<file path="src/rtl/vdd_fault_handler.sv">
// VDD fault handler: holdoff, recovery handshake, settle window and SAFE escalation.
// Define VDD_FH_STATS_EN to build the saturating fault/SAFE statistics counters.
module vdd_fault_handler #(
  parameter int HOLDOFF_CYCLES = 16,
  parameter int ACK_TIMEOUT    = 8,
  parameter int SETTLE_CYCLES  = 64,
  parameter int MAX_RETRIES    = 3
) (
  input  logic        clk,
  input  logic        reset_n,
  input  logic        enable,
  input  logic        fault_vdd,
  input  logic        recovery_ready,
  input  logic        clear_safe,
  output logic        external_recovery,
  output logic        safe_state_req,
  output logic        irq,
  output logic [3:0]  retry_count,
  output logic [2:0]  handler_state,
  output logic [15:0] fault_event_count,
  output logic [15:0] safe_entry_count
);

  typedef enum logic [2:0] {
    ST_IDLE    = 3'd0,
    ST_HOLDOFF = 3'd1,
    ST_RECOVER = 3'd2,
    ST_SETTLE  = 3'd3,
    ST_SAFE    = 3'd4
  } state_e;

  localparam logic [7:0] HOLD_LD   = 8'(HOLDOFF_CYCLES - 1);
  localparam logic [7:0] ACK_LD    = 8'(ACK_TIMEOUT - 1);
  localparam logic [7:0] SETTLE_LD = 8'(SETTLE_CYCLES - 1);
  localparam logic [3:0] RETRY_MAX = 4'(MAX_RETRIES);

  state_e     state_q, state_d;
  logic [7:0] cnt_q, cnt_d;
  logic [3:0] retry_q, retry_d;
  logic       ext_q, ext_d;
  logic       safe_q, safe_d;
  logic       irq_q, irq_d;
  logic       hold_entry, safe_entry;

  // State, cycle counter and retry counter registers
  always_ff @(posedge clk or negedge reset_n) begin
    if (!reset_n) begin
      state_q <= ST_IDLE;
      cnt_q   <= '0;
      retry_q <= '0;
    end else begin
      state_q <= state_d;
      cnt_q   <= cnt_d;
      retry_q <= retry_d;
    end
  end

  // Next state; cnt_q counts down the remaining cycles of the timed states
  always_comb begin
    state_d = state_q;
    cnt_d   = cnt_q;
    retry_d = retry_q;
    case (state_q)
      ST_IDLE: begin
        if (enable && fault_vdd) begin
          state_d = ST_HOLDOFF;
          cnt_d   = HOLD_LD;
          retry_d = '0;
        end
      end
      ST_HOLDOFF: begin
        if (!enable || !fault_vdd) begin
          state_d = ST_IDLE;
        end else if (cnt_q == '0) begin
          state_d = ST_RECOVER;
          cnt_d   = ACK_LD;
        end else begin
          cnt_d = cnt_q - 8'd1;
        end
      end
      ST_RECOVER: begin
        if (!enable) begin
          state_d = ST_IDLE;
        end else if (recovery_ready) begin
          state_d = ST_SETTLE;
          cnt_d   = SETTLE_LD;
          if (retry_q != 4'hF) retry_d = retry_q + 4'd1;
        end else if (!fault_vdd) begin
          state_d = ST_IDLE;
        end else if (cnt_q == '0) begin
          state_d = ST_SAFE;
        end else begin
          cnt_d = cnt_q - 8'd1;
        end
      end
      ST_SETTLE: begin
        if (!enable) begin
          state_d = ST_IDLE;
        end else if (fault_vdd) begin
          if (retry_q >= RETRY_MAX) begin
            state_d = ST_SAFE;
          end else begin
            state_d = ST_HOLDOFF;
            cnt_d   = HOLD_LD;
          end
        end else if (cnt_q == '0) begin
          state_d = ST_IDLE;
        end else begin
          cnt_d = cnt_q - 8'd1;
        end
      end
      ST_SAFE: begin
        if (clear_safe && !fault_vdd) state_d = ST_IDLE;
      end
      default: state_d = ST_SAFE;
    endcase
    // IDLE always reports zero attempts: any exit from an episode ends it
    if (state_d == ST_IDLE) retry_d = '0;
  end

  // Outputs are registered from the next state so they align with handler_state
  always_comb begin
    hold_entry = (state_q == ST_IDLE) && (state_d == ST_HOLDOFF);
    safe_entry = (state_q != ST_SAFE) && (state_d == ST_SAFE);
    ext_d      = (state_d == ST_RECOVER);
    safe_d     = (state_d == ST_SAFE);
    irq_d      = hold_entry || safe_entry;
  end

  always_ff @(posedge clk or negedge reset_n) begin
    if (!reset_n) begin
      ext_q  <= 1'b0;
      safe_q <= 1'b0;
      irq_q  <= 1'b0;
    end else begin
      ext_q  <= ext_d;
      safe_q <= safe_d;
      irq_q  <= irq_d;
    end
  end

`ifdef VDD_FH_STATS_EN
  logic [15:0] fev_q, sev_q;

  always_ff @(posedge clk or negedge reset_n) begin
    if (!reset_n) begin
      fev_q <= '0;
      sev_q <= '0;
    end else begin
      if (hold_entry && fev_q != 16'hFFFF) fev_q <= fev_q + 16'd1;
      if (safe_entry && sev_q != 16'hFFFF) sev_q <= sev_q + 16'd1;
    end
  end

  assign fault_event_count = fev_q;
  assign safe_entry_count  = sev_q;
`else
  assign fault_event_count = '0;
  assign safe_entry_count  = '0;
`endif

  assign external_recovery = ext_q;
  assign safe_state_req    = safe_q;
  assign irq               = irq_q;
  assign retry_count       = retry_q;
  assign handler_state     = state_q;

endmodule

</file>
<file path="config.mk">
export PLATFORM = asap7
export DESIGN_NAME = vdd_fault_handler
export DESIGN_NICKNAME = d
export VERILOG_FILES = /design/src/rtl/vdd_fault_handler.sv
export SDC_FILE = /design/constraint.sdc
export NUM_CORES = 1
export LEC_CHECK = 0
export ABC_AREA = 1
export BUFFER_PORTS_ARGS = -buffer_cell BUFx2_ASAP7_75t_R
export CAP_MARGIN = 20
export CORE_ASPECT_RATIO = 0.5
export CORE_MARGIN = 1.2
export CORE_UTILIZATION = 39
export CORNER = TC
export DETAILED_ROUTE_END_ITERATION = 6
export PLACE_DENSITY = 0.74
export SLEW_MARGIN = 5
export SYNTH_ARGS = -nofsm -noshare
export SYNTH_HDL_FRONTEND = slang
export SYNTH_SLANG_ARGS = --single-unit
</file>
<file path="constraint.sdc">
# times in ps, capacitances in fF
create_clock -name clk -period 266 [get_ports clk]
set_clock_uncertainty 15 [all_clocks]
set_input_delay 13.3 -clock clk [delete_from_list [all_inputs] [get_ports clk]]
set_output_delay 13.3 -clock clk [all_outputs]
set_load 0.5 [all_outputs]
</file>
<file path="asap7_excerpts/config.mk">
# Some lines of asap7/config.mk
# A value set with ?= is a default, which the design's own settings replace.
export DONT_USE_CELLS          = *x1p*_ASAP7* *xp*_ASAP7*
export DONT_USE_CELLS          += SDF* ICG*
export MIN_ROUTING_LAYER       ?= M2
export MIN_CLK_ROUTING_LAYER   ?= M4
export MAX_ROUTING_LAYER       ?= M7
</file>
<file path="asap7_excerpts/tech.lef">
# Some lines of asap7/lef/asap7_tech_1x_201209.lef
LAYER M1
  TYPE ROUTING ;
  DIRECTION VERTICAL ;
  PITCH 0.036 ;
  WIDTH 0.018 ;
END M1
LAYER M2
  TYPE ROUTING ;
  DIRECTION HORIZONTAL ;
  WIDTH 0.018 ;
  PITCH 0.045 0.036 ;
END M2
LAYER M3
  TYPE ROUTING ;
  DIRECTION VERTICAL ;
  PITCH 0.036 ;
  WIDTH 0.018 ;
END M3
LAYER M4
  TYPE ROUTING ;
  DIRECTION HORIZONTAL ;
  PITCH 0.048 ;
  WIDTH 0.024 ;
END M4
LAYER M5
  TYPE ROUTING ;
  DIRECTION VERTICAL ;
  PITCH 0.048 ;
  WIDTH 0.024 ;
END M5
LAYER M6
  TYPE ROUTING ;
  DIRECTION HORIZONTAL ;
  PITCH 0.064 ;
  WIDTH 0.032 ;
END M6
LAYER M7
  TYPE ROUTING ;
  DIRECTION VERTICAL ;
  PITCH 0.064 ;
  WIDTH 0.032 ;
  TYPE ROUTING ;
  DIRECTION VERTICAL ;
END M7
# Some lines of asap7/lef/asap7sc7p5t_28_R_1x_220121a.lef
SITE asap7sc7p5t
  CLASS CORE ;
  SIZE 0.054 BY 0.270 ;
END asap7sc7p5t
</file>
<file path="asap7_excerpts/setRC.tcl">
# Some lines of asap7/setRC.tcl
# kohm/um and fF/um, for estimates until the routed wires are extracted.
set_layer_rc -layer M2 -resistance 4.62311E-02 -capacitance 1.84542E-01
set_layer_rc -layer M3 -resistance 3.63251E-02 -capacitance 1.53955E-01
set_layer_rc -layer M4 -resistance 2.03083E-02 -capacitance 1.89434E-01
set_layer_rc -layer M5 -resistance 1.93005E-02 -capacitance 1.71593E-01
set_layer_rc -layer M6 -resistance 1.18619E-02 -capacitance 1.76146E-01
set_layer_rc -layer M7 -resistance 1.25311E-02 -capacitance 1.47030E-01
set_wire_rc -signal -resistance 3.23151E-02 -capacitance 1.73323E-01
set_wire_rc -clock -resistance 5.13971E-02 -capacitance 1.44549E-01
</file>
<file path="asap7_excerpts/cells.lib">
/* An excerpt, not the whole library; the values are those that the flow read. It holds, for a
   selection of cell families, the type with the most total area after synthesis (run 1). It also
   covers part of the worst setup path after layout (run 1). Delay tables are given for some arcs of
   that path, cut to the rows and columns near its slews and loads. Of an arc's conditions, only
   those that set its delay on the path are kept. Further tables are examples, with their first few
   index points only. Units and nominal conditions, the same in each file, are given once.
   Everything else is left out. */
/* asap7/lib/NLDM/asap7sc7p5t_AO_RVT_TT_nldm_211120.lib.gz */
library (asap7sc7p5t_AO_RVT_TT_nldm_211120) {
  delay_model : table_lookup;
  capacitive_load_unit (1,ff);
  leakage_power_unit : "1pW";
  time_unit : "1ps";
  voltage_unit : "1V";
  input_threshold_pct_fall : 50;
  input_threshold_pct_rise : 50;
  nom_temperature : 25;
  nom_voltage : 0.7;
  output_threshold_pct_fall : 50;
  output_threshold_pct_rise : 50;
  slew_lower_threshold_pct_fall : 10;
  slew_lower_threshold_pct_rise : 10;
  slew_upper_threshold_pct_fall : 90;
  slew_upper_threshold_pct_rise : 90;
  operating_conditions (PVT_0P7V_25C) {
    process : 1;
    temperature : 25;
    voltage : 0.7;
  }
  lu_table_template (delay_template_7x7_x1) {
    variable_1 : input_net_transition;
    variable_2 : total_output_net_capacitance;
  }
  cell (AOI21x1_ASAP7_75t_R) {
    area : 0.11664;
    leakage_power () {
      value : 126.959;
    }
    pin (Y) {
      direction : output;
      function : "(!A1 * !B) + (!A2 * !B)";
      max_capacitance : 23.04;
      timing () {
        related_pin : "B";
        timing_sense : negative_unate;
        timing_type : combinational;
        when : "(A1 * !A2)";
        cell_rise (delay_template_7x7_x1) {
          index_1 ("5, 10, 20, 40");
          index_2 ("0.36, 0.72, 1.44");
          values ( \
            "8.80199, 10.2761, 13.1697", \
            "10.3047, 11.7541, 14.7002", \
            "13.0771, 14.8806, 17.9231", \
            "16.8376, 19.17, 23.2923" \
          );
        }
      }
    }
    pin (A1) {
      direction : input;
      capacitance : 1.11252;
      rise_capacitance : 1.09883;
      fall_capacitance : 1.11252;
    }
    pin (A2) {
      direction : input;
      capacitance : 0.963289;
      rise_capacitance : 0.963289;
      fall_capacitance : 0.962465;
    }
    pin (B) {
      direction : input;
      capacitance : 1.13437;
      rise_capacitance : 1.13437;
      fall_capacitance : 1.1324;
    }
  }
}
/* asap7/lib/NLDM/asap7sc7p5t_INVBUF_RVT_TT_nldm_220122.lib.gz */
library (asap7sc7p5t_INVBUF_RVT_TT_nldm_211120) {
  lu_table_template (delay_template_7x7_x1) {
    variable_1 : input_net_transition;
    variable_2 : total_output_net_capacitance;
  }
  cell (BUFx2_ASAP7_75t_R) {
    area : 0.0729;
    leakage_power () {
      value : 136.426;
    }
    pin (Y) {
      direction : output;
      function : "A";
      max_capacitance : 92.16;
    }
    pin (A) {
      direction : input;
      capacitance : 0.534279;
      rise_capacitance : 0.534279;
      fall_capacitance : 0.53423;
    }
  }
  cell (BUFx6f_ASAP7_75t_R) {
    area : 0.1458;
    pin (Y) {
      direction : output;
      function : "A";
      max_capacitance : 184.32;
      timing () {
        related_pin : "A";
        timing_sense : positive_unate;
        timing_type : combinational;
        cell_rise (delay_template_7x7_x1) {
          index_1 ("10, 20, 40");
          index_2 ("2.88, 5.76, 11.52");
          values ( \
            "16.4199, 18.8364, 23.095", \
            "19.7255, 22.1322, 26.3731", \
            "24.7103, 27.1907, 31.4782" \
          );
        }
      }
    }
    pin (A) {
      direction : input;
      capacitance : 1.20287;
      rise_capacitance : 1.20169;
      fall_capacitance : 1.20287;
    }
  }
  cell (INVx11_ASAP7_75t_R) {
    area : 0.18954;
    pin (Y) {
      direction : output;
      function : "!A";
      max_capacitance : 368.64;
      timing () {
        related_pin : "A";
        timing_sense : negative_unate;
        timing_type : combinational;
        cell_fall (delay_template_7x7_x1) {
          index_1 ("20, 40, 80");
          index_2 ("5.76, 11.52, 23.04");
          values ( \
            "9.15879, 11.9788, 16.2305", \
            "11.8262, 15.628, 21.5337", \
            "15.1239, 20.4676, 28.4725" \
          );
        }
      }
    }
    pin (A) {
      direction : input;
      capacitance : 6.33283;
      rise_capacitance : 6.33283;
      fall_capacitance : 6.32565;
    }
  }
}
/* asap7/lib/NLDM/asap7sc7p5t_SEQ_RVT_TT_nldm_220123.lib */
library (asap7sc7p5t_SEQ_RVT_TT_nldm_220123) {
  lu_table_template (delay_template_7x7) {
    variable_1 : input_net_transition;
    variable_2 : total_output_net_capacitance;
  }
  power_lut_template (passive_power_template_7x1) {
    variable_1 : input_transition_time;
  }
  cell (DFFASRHQNx1_ASAP7_75t_R) {
    area : 0.37908;
    leakage_power () {
      value : 288.555;
    }
    pin (QN) {
      direction : output;
      function : "IQN";
      max_capacitance : 46.08;
      timing () {
        related_pin : "CLK";
        timing_sense : non_unate;
        timing_type : rising_edge;
        cell_rise (delay_template_7x7) {
          index_1 ("10, 20, 40");
          index_2 ("0.72, 1.44, 2.88");
          values ( \
            "53.0107, 58.1956, 66.7304", \
            "56.3661, 61.5683, 70.0939", \
            "61.9452, 67.1315, 75.668" \
          );
        }
      }
    }
    pin (CLK) {
      direction : input;
      capacitance : 0.462899;
      rise_capacitance : 0.462899;
      fall_capacitance : 0.461096;
      internal_power () {
        when : "(!D * !RESETN * !SETN * !QN)";
        rise_power (passive_power_template_7x1) {
          index_1 ("5, 10, 20");
          values ( \
            "0.267014, 0.264108, 0.259228" \
          );
        }
      }
    }
    pin (D) {
      direction : input;
      capacitance : 0.561679;
      rise_capacitance : 0.561679;
      fall_capacitance : 0.558755;
    }
    pin (RESETN) {
      direction : input;
      capacitance : 0.73979;
      rise_capacitance : 0.73979;
      fall_capacitance : 0.737324;
    }
    pin (SETN) {
      direction : input;
      capacitance : 1.07945;
      rise_capacitance : 1.07724;
      fall_capacitance : 1.07945;
    }
    ff (IQN,IQNN) {
      clear : "!SETN";
      clocked_on : "CLK";
      next_state : "!D";
      preset : "!RESETN";
    }
  }
}
/* asap7/lib/NLDM/asap7sc7p5t_SIMPLE_RVT_TT_nldm_211120.lib.gz */
library (asap7sc7p5t_SIMPLE_RVT_TT_nldm_211120) {
  lu_table_template (delay_template_7x7_x1) {
    variable_1 : input_net_transition;
    variable_2 : total_output_net_capacitance;
  }
  cell (NAND2x1_ASAP7_75t_R) {
    area : 0.08748;
    leakage_power () {
      value : 91.2355;
    }
    pin (Y) {
      direction : output;
      function : "(!A) + (!B)";
      max_capacitance : 46.08;
    }
    pin (A) {
      direction : input;
      capacitance : 0.990183;
      rise_capacitance : 0.990183;
      fall_capacitance : 0.953971;
    }
    pin (B) {
      direction : input;
      capacitance : 0.990331;
      rise_capacitance : 0.988843;
      fall_capacitance : 0.990331;
    }
  }
  cell (NAND2x2_ASAP7_75t_R) {
    area : 0.1458;
    pin (Y) {
      direction : output;
      function : "(!A) + (!B)";
      max_capacitance : 92.16;
      timing () {
        related_pin : "B";
        timing_sense : negative_unate;
        timing_type : combinational;
        cell_fall (delay_template_7x7_x1) {
          index_1 ("20, 40");
          index_2 ("5.76, 11.52");
          values ( \
            "17.8812, 26.0806", \
            "23.338, 32.9277" \
          );
        }
      }
    }
    pin (A) {
      direction : input;
      capacitance : 1.92205;
      rise_capacitance : 1.92205;
      fall_capacitance : 1.84754;
    }
    pin (B) {
      direction : input;
      capacitance : 2.03952;
      rise_capacitance : 2.03814;
      fall_capacitance : 2.03952;
    }
  }
  cell (NOR2x2_ASAP7_75t_R) {
    area : 0.1458;
    pin (Y) {
      direction : output;
      function : "(!A * !B)";
      max_capacitance : 92.16;
      timing () {
        related_pin : "B";
        timing_sense : negative_unate;
        timing_type : combinational;
        cell_rise (delay_template_7x7_x1) {
          index_1 ("5, 10");
          index_2 ("2.88, 5.76");
          values ( \
            "11.2507, 17.0118", \
            "12.8734, 18.6496" \
          );
        }
      }
    }
    pin (A) {
      direction : input;
      capacitance : 1.93079;
      rise_capacitance : 1.86264;
      fall_capacitance : 1.93079;
    }
    pin (B) {
      direction : input;
      capacitance : 2.05083;
      rise_capacitance : 2.05083;
      fall_capacitance : 2.04352;
    }
  }
  cell (OR3x1_ASAP7_75t_R) {
    area : 0.08748;
    pin (Y) {
      direction : output;
      function : "(A) + (B) + (C)";
      max_capacitance : 46.08;
      timing () {
        related_pin : "B";
        timing_sense : positive_unate;
        timing_type : combinational;
        cell_fall (delay_template_7x7_x1) {
          index_1 ("5, 10, 20");
          index_2 ("0.72, 1.44, 2.88");
          values ( \
            "27.4302, 31.0292, 36.947", \
            "28.5706, 32.1562, 38.094", \
            "30.9661, 34.5532, 40.4876" \
          );
        }
      }
    }
    pin (A) {
      direction : input;
      capacitance : 0.591509;
      rise_capacitance : 0.591509;
      fall_capacitance : 0.589412;
    }
    pin (B) {
      direction : input;
      capacitance : 0.553062;
      rise_capacitance : 0.541743;
      fall_capacitance : 0.553062;
    }
    pin (C) {
      direction : input;
      capacitance : 0.553348;
      rise_capacitance : 0.540973;
      fall_capacitance : 0.553348;
    }
  }
}
</file>
; Cells and area after synthesis (run 1), for the excerpt's cell types
[synth_cell_usage]
columns = cell, n, area_um2
row1 = DFFASRHQNx1, 17, 6.444
row2 = AOI21x1, 21, 2.449
row3 = BUFx2, 33, 2.406
row4 = NAND2x1, 26, 2.274
row5 = NOR2x2, 7, 1.021
row6 = NAND2x2, 6, 0.875
row7 = BUFx6f, 2, 0.292
row8 = INVx11, 1, 0.190
row9 = OR3x1, 2, 0.175
row10 = types not in the excerpt (18), 86, 7.669
row11 = all cells, 201, 23.795

; Slew, load and delay along the final worst setup path (run 1)
; Extracted parasitics: loads include the wires, and delays are computed at the effective capacitance, not at the whole load.
[layout_path_start]
path_type = register to register
launch_clk_at_ps = 50.0
[layout_arcs]
columns = cell, arc, edges, input_wire_delay_ps, input_slew_ps, output_load_fF, arc_delay_ps, t_out_ps
row1 = DFFASRHQNx1, CLK to QN, rise to rise, 0.0, 19.4, 1.23, 59.8, 109.9
row2 = BUFx6f, A to Y, rise to rise, 0.1, 24.0, 10.49, 26.1, 136.0
row3 = INVx11, A to Y, rise to fall, 1.0, 21.2, 3.97, 8.4, 145.4
row4 = NOR2x2, B to Y, fall to rise, 0.3, 8.4, 5.73, 17.6, 163.2
row5 = NAND2x2, B to Y, rise to fall, 1.0, 30.6, 7.87, 23.8, 188.1
row6 = BUFx3, A to Y, fall to fall, 0.3, 32.6, 0.90, 25.1, 213.4
row7 = OR3x1, B to Y, fall to fall, 0.1, 7.6, 1.12, 30.0, 243.5
row8 = NOR2x1, A to Y, fall to rise, 0.1, 14.7, 1.17, 14.0, 257.6
row9 = NOR2x1, B to Y, rise to fall, 0.1, 22.2, 1.38, 15.0, 272.7
row10 = AOI21x1, B to Y, fall to rise, 0.2, 17.6, 0.62, 13.6, 286.6
[layout_capture]
arrival_time_ps = 286.6
t_required_ps = 286.1
setup_slack_ps = -0.5

==> results of run 1 <==
[routing by layer]
| layer | share of wire (%) | vias to the layer above | wire length [µm] |
|---|---|---|---|
| M7 | 0 | - | 0 |
| M6 | 0 | 0 | 0 |
| M5 | 3.2 | 0 | 15 |
| M4 | 14 | 17 | 66 |
| M3 | 49 | 109 | 229 |
| M2 | 33 | 909 | 152 |
| M1 | - | 683 | - |
[worst min-delay path by stage]
stage | endpoint | slack [ps] | depth (start not counted)
2_1_floorplan | cnt_q[0] | -23 | 0
3_3_place_gp | retry_count[2] | 12 | 1
3_5_place_dp | retry_count[2] | 11 | 1
4_1_cts | handler_state[2] | 0.8 | 5
5_1_grt | handler_state[2] | 2 | 5
6_report | handler_state[2] | 1 | 5
[final cells by class]
type                            count  area, µm²  share of cell area [%]
Clock buffer                        4      0.379                    1.27
Inverter                           25       1.33                    4.45
Multi-Input combinational cell    121       13.3                    44.7
Sequential cell                    17       6.44                    21.6
Tap cell                           38       1.11                    3.71
Tie cell                           49       2.14                    7.18
Timing Repair Buffer               56       5.09                    17.1
[worst max-delay path: stages (launching register included)]
cell	delay, ps
DFFASRHQNx1	60
BUFx6f	26
INVx11	8
NOR2x2	18
NAND2x2	24
BUFx3	25
OR3x1	30
NOR2x1	14
NOR2x1	15
AOI21x1	14
[power by group]
part | switching (W) | total, W | internal, W
Sequential | 0.00000761 | 0.0000734 | 0.0000658
Combinational | 0.0000645 | 0.000118 | 0.0000539
Clock | 0.0000235 | 0.0000476 | 0.0000241
[metrics by stage]
step                      worst slack (ps)  utilization (%)  cell area [µm²]  cells
final                               -0.496             53.0             29.8    310
after global routing                 -13.2             53.0             29.8    310
after CTS                            -1.99             51.9             29.2    304
after detailed placement             -10.6             49.1             27.6    289
after global placement               -6.12             49.1             27.6    289
after floorplan                      -7.07                -             25.9    248
[logic make-up (layout without fill, tap and decap cells)]
logic type      count (synthesis)  count (layout)
compound gates                 40              40
xor+xnor                        4               4
buf+inv                        61              85
flops                          17              17
other cells                     2              49
simple gates                   77              77
[repair_timing]
item,in CTS,in global routing
endpoints found under the setup margin,9,12
endpoints found under the hold margin,18,0
hold buffers,4,0
setup buffers,6,6
cloned,1,0
gates resized for setup,3,2
pin swaps,4,4
[placed cells by master (no fill, tap or decap), types with 2 or more instances in the layout]
cell and instances:
TIELOx1 32, BUFx3 29, NAND2x1 25, INVx1 21, AOI21x1 21, BUFx2 20
DFFASRHQNx1 17, TIEHIx1 17, NOR2x1 15, AND2x2 10, NOR2x2 9, BUFx6f 8
NAND2x2 7, OAI21x1 7, AO21x1 7, NAND3x1 4, OA21x2 3, XOR2x2 3
AND3x1 3, BUFx4 3, OR3x1 2
[state kept, by name (all words and copies together) (netlist names)]
signal             flops
external_recovery      1
retry_count            4
irq                    1
handler_state          3
cnt_q                  8
==> flow_summary.toml, run 1 <==
[status]
status = "finished with violations"
violations = "setup timing"

[global_routing]
grt_util_m2_pct = 11.0
globalRoutem3Util_pct = 12.0
grt_max_degree = 18
grt-busiest-layer = "M3"
gr-total-overflow = 0
grt_usage_pct = 5.59
use_m4_pct = 2.91
grt_pass1_vias = 1690
grt_pass1_wl_um = 765

[yosys]
yosys.area_share.xor_xnor_pct = 2.70
synth_compound_area_share_pct = 18.8
netlist_instances = 201
syn_area_um2 = 23.8
synthFlopType = "DFFASRHQNx1"
synth_cell_types = 27
synth_comb_area_leader = "simple AND/OR/NAND/NOR gates"
synthArstFlopShare_pct = 100
yosys_warnings = 1
synthSimpleGateAreaFrac_pct = 33.0
synth_common_cells = "BUFx2 (33), NAND2x1 (26), AOI21x1 (21), INVx1 (21)"
ys_ff_latch = 17
yosysTopAreaCellShare_pct = 27.1
yosysMostFrequentCell = "BUFx2"
synth-seq-area-share_pct = 27.1
synth_area_leaders = "DFFASRHQNx1 (27%), AOI21x1 (10%), BUFx2 (10%)"
yosysTopAreaCell = "DFFASRHQNx1"
synth-adder-area-share_pct = 0
avgSynthCellArea_um2 = 0.118

[sta]
finalWorstSetupSlack_ps = -0.496
tightest_slew_ps = 79.0
timing.slew.headroom_pct = 75.3
maxSlewViolCount = 0
hold_viol = 0
setup-violations-final = 1
rsz0062_at_grt = "true"
tns_ps = -0.496
min_period_ps = 266
period_share_pct = 100
whs_ps = 1.28
clock.fmax_ghz = 3.75

[cells_and_area]
nNetsFinal = 279
drive_gt1_share_pct = 36.8
n_antenna_cell = 0
filler_cell_count = 280
syn2layout_area_growth_pct = 25.4

[floorplan]
coreArea_um2 = 56.2
die_h_um = 7.92
io_pins = 48
die_area_um2 = 107
start_util_pct = 42.3
die_x_um = 13.4
fp-row-count = 19

[worst_setup_path]
endpoint = "retry_count[2]"
crit-reg2reg-launch = "handler_state[2]"
crit_path_end_kind = "register"
critPathMaxFanout = 6
r2r_slack_ps = -0.5
required_ps = 286
r2r_end = "retry_count[2]"
path_class = "reg -> reg"
cp.arrival_ps = 287
ff2ff_path_depth = 9
setup.worst_path.start = "handler_state[2]"
start_kind = "register"

[power]
total_power_w = 0.000239
power_density_nw_per_um2 = 8030
irDropWorstVdd_v = 0.00358
p_leak_nw = 26.1

[routing]
vias = 1718
drc_errors = 0
routed_via_density = 5.54
wire_per_inst_um = 1.49
routed_wl_um = 463
ant_nets = 0
drt_first_iter_violations = 51
dr.pass1.iters = 2

[clock_network]
cts_tree = "built"
clk_latency_ps = 51
numCtsBuffers = 3
cts_num_sinks = 17
cts_root_buf = "BUFx4"
h-tree-depth = 1
cts.path.max_buffers = 2
path_clk_slew_ps = 19

[hold_path]
hp-class = "in -> reg"
min_from = "clear_safe"

[placement]
dpl.hpwl_um = 371
port_buffers = 15
place.gp.congestion = 0.575

[run]
maxCapViolCount = 0
No activity file was read; power rests on OpenSTA's default activity.
==> run 2: changes to the inputs <==
==> constraint.sdc (replaced) <==
# times in ps, capacitances in fF
create_clock -name clk -period 266 [get_ports clk]
set_clock_uncertainty 15 [all_clocks]
set_input_delay 0 -clock clk [delete_from_list [all_inputs] [get_ports clk]]
set_output_delay 0 -clock clk [all_outputs]
set_load 0.5 [all_outputs]
==> run 2 against run 1 <==
  * The flow still finishes with violations (setup timing)
  * Sequential cell count stayed put
  * Core utilization grew 0.21 points
  * Wire length decreased by 0.22%
  * Sequential power hardly changed
  * Clock power hardly changed
  * Combinational power barely moved
  * Maximum frequency is 0.59% lower
  * Cell count rose by 0.65%
  * Critical path depth is the same
==> flow_summary.toml, run 2 (synthesis results as in run 1) <==
[status]
status = "finished with violations"
violations = "setup timing"

[routing]
wire_per_inst_um = 1.48
wl_m4_um = 65
dr.pass1.iters = 2
ant_nets = 0
wirelength_m2_um = 152
drt_first_iter_violations = 47
routed_via_density = 5.55
vias = 1733
drc_errors = 0
dr_wl_m3_um = 230
routed_wl_um = 462

[sta]
maxSlewViolCount = 0
period_share_pct = 101
clock.fmax_ghz = 3.73
tightest_slew_ps = 77.9
finalWorstSetupSlack_ps = -2.08
min_period_ps = 268
whs_ps = 0.0691
hold_viol = 0
setup-violations-final = 4
tns_ps = -4.83
rsz0062_at_grt = "true"
timing.slew.headroom_pct = 75.7

[floorplan]
die_h_um = 7.92
coreArea_um2 = 56.2
start_util_pct = 42.3
die_area_um2 = 107
die_x_um = 13.4
io_pins = 48
fp-row-count = 19

[global_routing]
grt_max_degree = 18
gr-total-overflow = 0
grt_usage_pct = 5.63
grt_pass1_vias = 1711
grt_pass1_wl_um = 771

[run]
maxCapViolCount = 0

[power]
power_density_nw_per_um2 = 7980
irDropWorstVdd_v = 0.00356
p_leak_nw = 26.1
total_power_w = 0.000239

[cells_and_area]
drive_gt1_share_pct = 37.2
final_cell_mix = "TIELOx1 (32), BUFx3 (27), NAND2x1 (25)"
n_antenna_cell = 0
mostFrequentLayoutCell = "TIELOx1"
nNetsFinal = 281
largest_register = "cnt_q"
largest_reg_flops = 8
syn2layout_area_growth_pct = 25.9

[placement]
place.gp.congestion = 0.575
port_buffers = 15
pre_cts_slack_ps = -10.6
dpl.hpwl_um = 371

[worst_setup_path]
path_class = "reg -> reg"
crit_chain = "BUFx6f > INVx11 > NOR2x2 > NAND2x2 > BUFx3 > OR3x1 > NOR2x1 > NOR2x1 > AOI21x1"
cp.arrival_ps = 288
crit_path_end_kind = "register"
critPathMaxFanout = 6
critPathSlowestCell = "DFFASRHQNx1"
crit-reg2reg-launch = "handler_state[2]"
setup.worst_path.start = "handler_state[2]"
start_kind = "register"
required_ps = 286
cp_slowest_stage_delay_ps = 60
cp_common_cell = "NOR2x1"

[clock_network]
cts.path.max_buffers = 2
cts_num_sinks = 17
h-tree-depth = 1
numCtsBuffers = 3
path_clk_slew_ps = 20
cts_tree = "built"
clk_latency_ps = 51
cts_root_buf = "BUFx4"

[hold_path]
hp-class = "in -> reg"
min_from = "recovery_ready"
==> run 2: stage by stage <==
stage	area (µm²)	instances	util, %
2_1_floorplan	25.9	248	-
3_3_place_gp	27.6	289	49.1
3_5_place_dp	27.6	289	49.1
4_1_cts	29.5	308	52.4
5_1_grt	29.9	312	53.3
6_report	29.9	312	53.3
==> run 2: worst max-delay path: cells and delay by family, from the launching register on <==
kind	cells	cell delay [ps]
flip-flops	1	60
AND/OR/NAND/NOR	5	101
buffers and inverters	3	60
AO/OA/AOI/OAI	1	14
==> run 2: layout make-up <==
type                    instances  area, µm²
repair buffers                 58       5.21
well taps                      38       1.11
fillers                       280       26.3
clock buffers                   4      0.379
flip-flops and latches         17       6.44
multi-input cells             121       13.3
tie cells                      49       2.14
inverters                      25       1.33
==> run 2: worst paths after layout <==
kind	to	slack, ps	cells past startpoint
worst max-delay path	retry_count[2]	-2	9
worst min-delay path	cnt_q[7]	0.07	6
worst max register to register	retry_count[2]	-2	9
worst min register to register	cnt_q[2]	64	2
max in group asynchronous	handler_state[1]	209	5
min in group asynchronous	cnt_q[4]	4	5
==> run 2: layer usage <==
layer	vias up	global-route usage [%]	share of wire (%)
M5	0	1.20	3.0
M1	687	-	-
M6	0	0	0
M7	-	0	0
M3	108	12.1	50
M4	17	2.95	14
M2	921	11.0	33
==> run 2: timing repair <==
action / CTS / global route
resized for setup: 3 / 2
pin swaps: 4 / 3
setup endpoints to repair: 9 / 12
hold buffers: 8 / 0
cloned: 1 / 0
setup buffers: 6 / 4
endpoints found under the hold margin: 22 / 0
==> run 2: power breakdown <==
group	switching [W]	internal, W
Sequential	0.00000759	0.0000658
Combinational	0.0000647	0.0000535
Clock	0.0000233	0.0000241
Total	0.0000956	0.000143
==> run 3: changes to the inputs <==
- ABC_AREA: 1 -> 0
- PLACE_DENSITY: 0.74 -> 0.75
==> run 3 against run 2 <==
  * The run still ends with setup timing unresolved
  * Wire length up 0.43%
  * Worst hold slack better by 2.4 ps
  * Clock-buffer cell count unchanged
==> flow_summary.toml, run 3 <==
[status]
status = "finished with violations"
violations = "setup timing"

[yosys]
synth_common_cells = "BUFx2 (34), DFFASRHQNx1 (17), INVx1 (15), AND3x1 (11), NAND2x1 (10)"
yosysTopAreaCellShare_pct = 30.7
yosys_warnings = 1
ys_ff_latch = 17
synthFlopType = "DFFASRHQNx1"
synth-seq-area-share_pct = 30.7
syn_area_um2 = 21.0
netlist_instances = 173
yosysMostFrequentCell = "BUFx2"
synthArstFlopShare_pct = 100
avgSynthCellArea_um2 = 0.121
yosysTopAreaCell = "DFFASRHQNx1"
synth_cell_types = 36
synth_area_leaders = "DFFASRHQNx1 (31%), BUFx2 (12%), AND3x1 (4.6%)"

[placement]
place.gp.congestion = 0.561
dpl.hpwl_um = 357
place_inst = 262
dpl_cell_area_um2 = 25.1
port_buffers = 15

[worst_setup_path]
required_ps = 284
cp_slowest_stage_delay_ps = 82
cp.arrival_ps = 299
critPathSlowestCell = "DFFASRHQNx1"
crit_path_end_kind = "register"
crit_chain = "BUFx3 > INVx3 > AND4x1 > AO221x1 > OR3x1 > OA211x2"
path_class = "reg -> reg"
start_kind = "register"
critPathMaxFanout = 7

[cells_and_area]
n_antenna_cell = 0
nNetsFinal = 250
stdcell_count = 279
mostFrequentLayoutCell = "BUFx3"
largest_reg_flops = 8
largest_register = "cnt_q"
syn2layout_area_growth_pct = 27.2
final_cell_mix = "BUFx3 (34), TIELOx1 (32), BUFx2 (25)"
drive_gt1_share_pct = 41.2
final_area_um2 = 26.7

[clock_network]
h-tree-depth = 1
cts_tree = "built"
path_clk_slew_ps = 32
numCtsBuffers = 3
cts_num_sinks = 17
clk_latency_ps = 47
cts.path.max_buffers = 2
cts_root_buf = "BUFx2"

[global_routing]
gr-total-overflow = 0
grt_pass1_vias = 1610
grt_usage_pct = 5.87
grt_pass1_wl_um = 737
grt_max_degree = 18

[sta]
clock.fmax_ghz = 3.55
hold_viol = 0
min_period_ps = 281
period_share_pct = 106
tightest_slew_ps = 79.1
maxSlewViolCount = 0
finalWorstSetupSlack_ps = -15.5
whs_ps = 2.49
timing.slew.headroom_pct = 75.3
tns_ps = -108
rsz0062_at_grt = "true"
setup-violations-final = 10

[floorplan]
start_util_pct = 41.8
coreArea_um2 = 50.1
die_h_um = 7.59
die_area_um2 = 96.9
die_x_um = 12.8
fp-row-count = 18
io_pins = 48

[routing]
routed_via_density = 6.13
wire_per_inst_um = 1.66
drc_errors = 0
wirelength_m2_um = 174
dr.pass1.iters = 4
routed_wl_um = 464
ant_nets = 0
vias = 1710
wl_m4_um = 58
dr_wl_m3_um = 208
drt_first_iter_violations = 36

[run]
maxCapViolCount = 0

[power]
irDropWorstVdd_v = 0.00172
power_density_nw_per_um2 = 5530
p_leak_nw = 22.6

[hold_path]
hp-class = "in -> async"
-- run 3: cell count changes after synthesis, sizes merged, moves of 4 or more --
cell   change
NAND3      -5
NAND2     -22
AOI21     -15
INV        -8
AND3       +8
AND4       +4
OA211      +5
AND2       -4
OR2        +6
OR3        +4
NOR2      -20
AND5       +4
-- run 3: timing repair --
item / in CTS / in global routing
gates resized for setup: 2 / 2
setup endpoints to repair: 9 / 16
setup buffers: 5 / 3
hold endpoints to repair: 24 / 0
hold buffers: 6 / 0
pin swaps: 12 / 4
-- run 3: worst max-delay path: cells and delay by family, from the launching register on --
family,cells,cell delay (ps)
flops,1,82
buf+inv,2,50
compound gates,2,62
simple gates,2,58
-- run 3: metal layers --
| layer | global-route usage, % | up-vias | share of wire [%] |
|---|---|---|---|
| M1 | - | 660 | - |
| M2 | 12.8 | 899 | 38 |
| M3 | 11.2 | 126 | 45 |
| M4 | 2.77 | 25 | 13 |
| M5 | 2.08 | 0 | 5.2 |
| M6 | 0 | 0 | 0 |
| M7 | 0 | - | 0 |
-- run 3: through the flow --
step	utilization, %	power (W)	setup slack, ps
after detailed placement	50.0	0.000103	-10.4
after global placement	50.0	0.000102	-8.79
after floorplan	-	0.0000990	-12.8
final	53.2	0.000147	-15.5
after CTS	52.7	0.000145	-11.8
after global routing	53.2	0.000153	-21.8
-- run 3: cell families after synthesis --
| family | Yosys count | synth area share, % |
|---|---|---|
| AND/OR/NAND/NOR | 57 | 26.6 |
| buffers and inverters | 56 | 18.4 |
| AO/OA/AOI/OAI | 40 | 23.1 |
| flip-flops | 17 | 30.7 |
| other | 2 | 0.417 |
| XOR/XNOR | 1 | 0.765 |
-- run 3: final timing paths --
| kind | from | endpoint | slack, ps | cells past startpoint |
|---|---|---|---|---|
| worst max-delay path | handler_state[0] | retry_count[0] | -15 | 6 |
| worst min-delay path | reset_n | cnt_q[5] | 2 | 5 |
| worst max register to register | handler_state[0] | retry_count[0] | -15 | 6 |
| worst min register to register | cnt_q[7] | cnt_q[7] | 53 | 2 |
| max in group asynchronous | reset_n | irq | 207 | 5 |
| min in group clk | fault_vdd | handler_state[0] | 3 | 5 |
-- run 3: area by class of cell --
cell class              count  area, µm²
fillers                   258       23.5
multi-input cells          98       11.0
repair buffers             58       4.94
well taps                  36       1.05
flip-flops and latches     17       6.44
inverters                  17      0.787
clock buffers               4      0.292
tie cells                  49       2.14
-- run 3: where the power goes --
group / leakage (nW) / total [W] / internal [W] / switching (W)
sequential: 2.64 / 0.0000548 / 0.0000522 / 0.00000258
combinational: 19.7 / 0.0000523 / 0.0000247 / 0.0000276
clock: 0.273 / 0.0000404 / 0.0000154 / 0.0000250
total: 22.6 / 0.000147 / 0.0000922 / 0.0000552
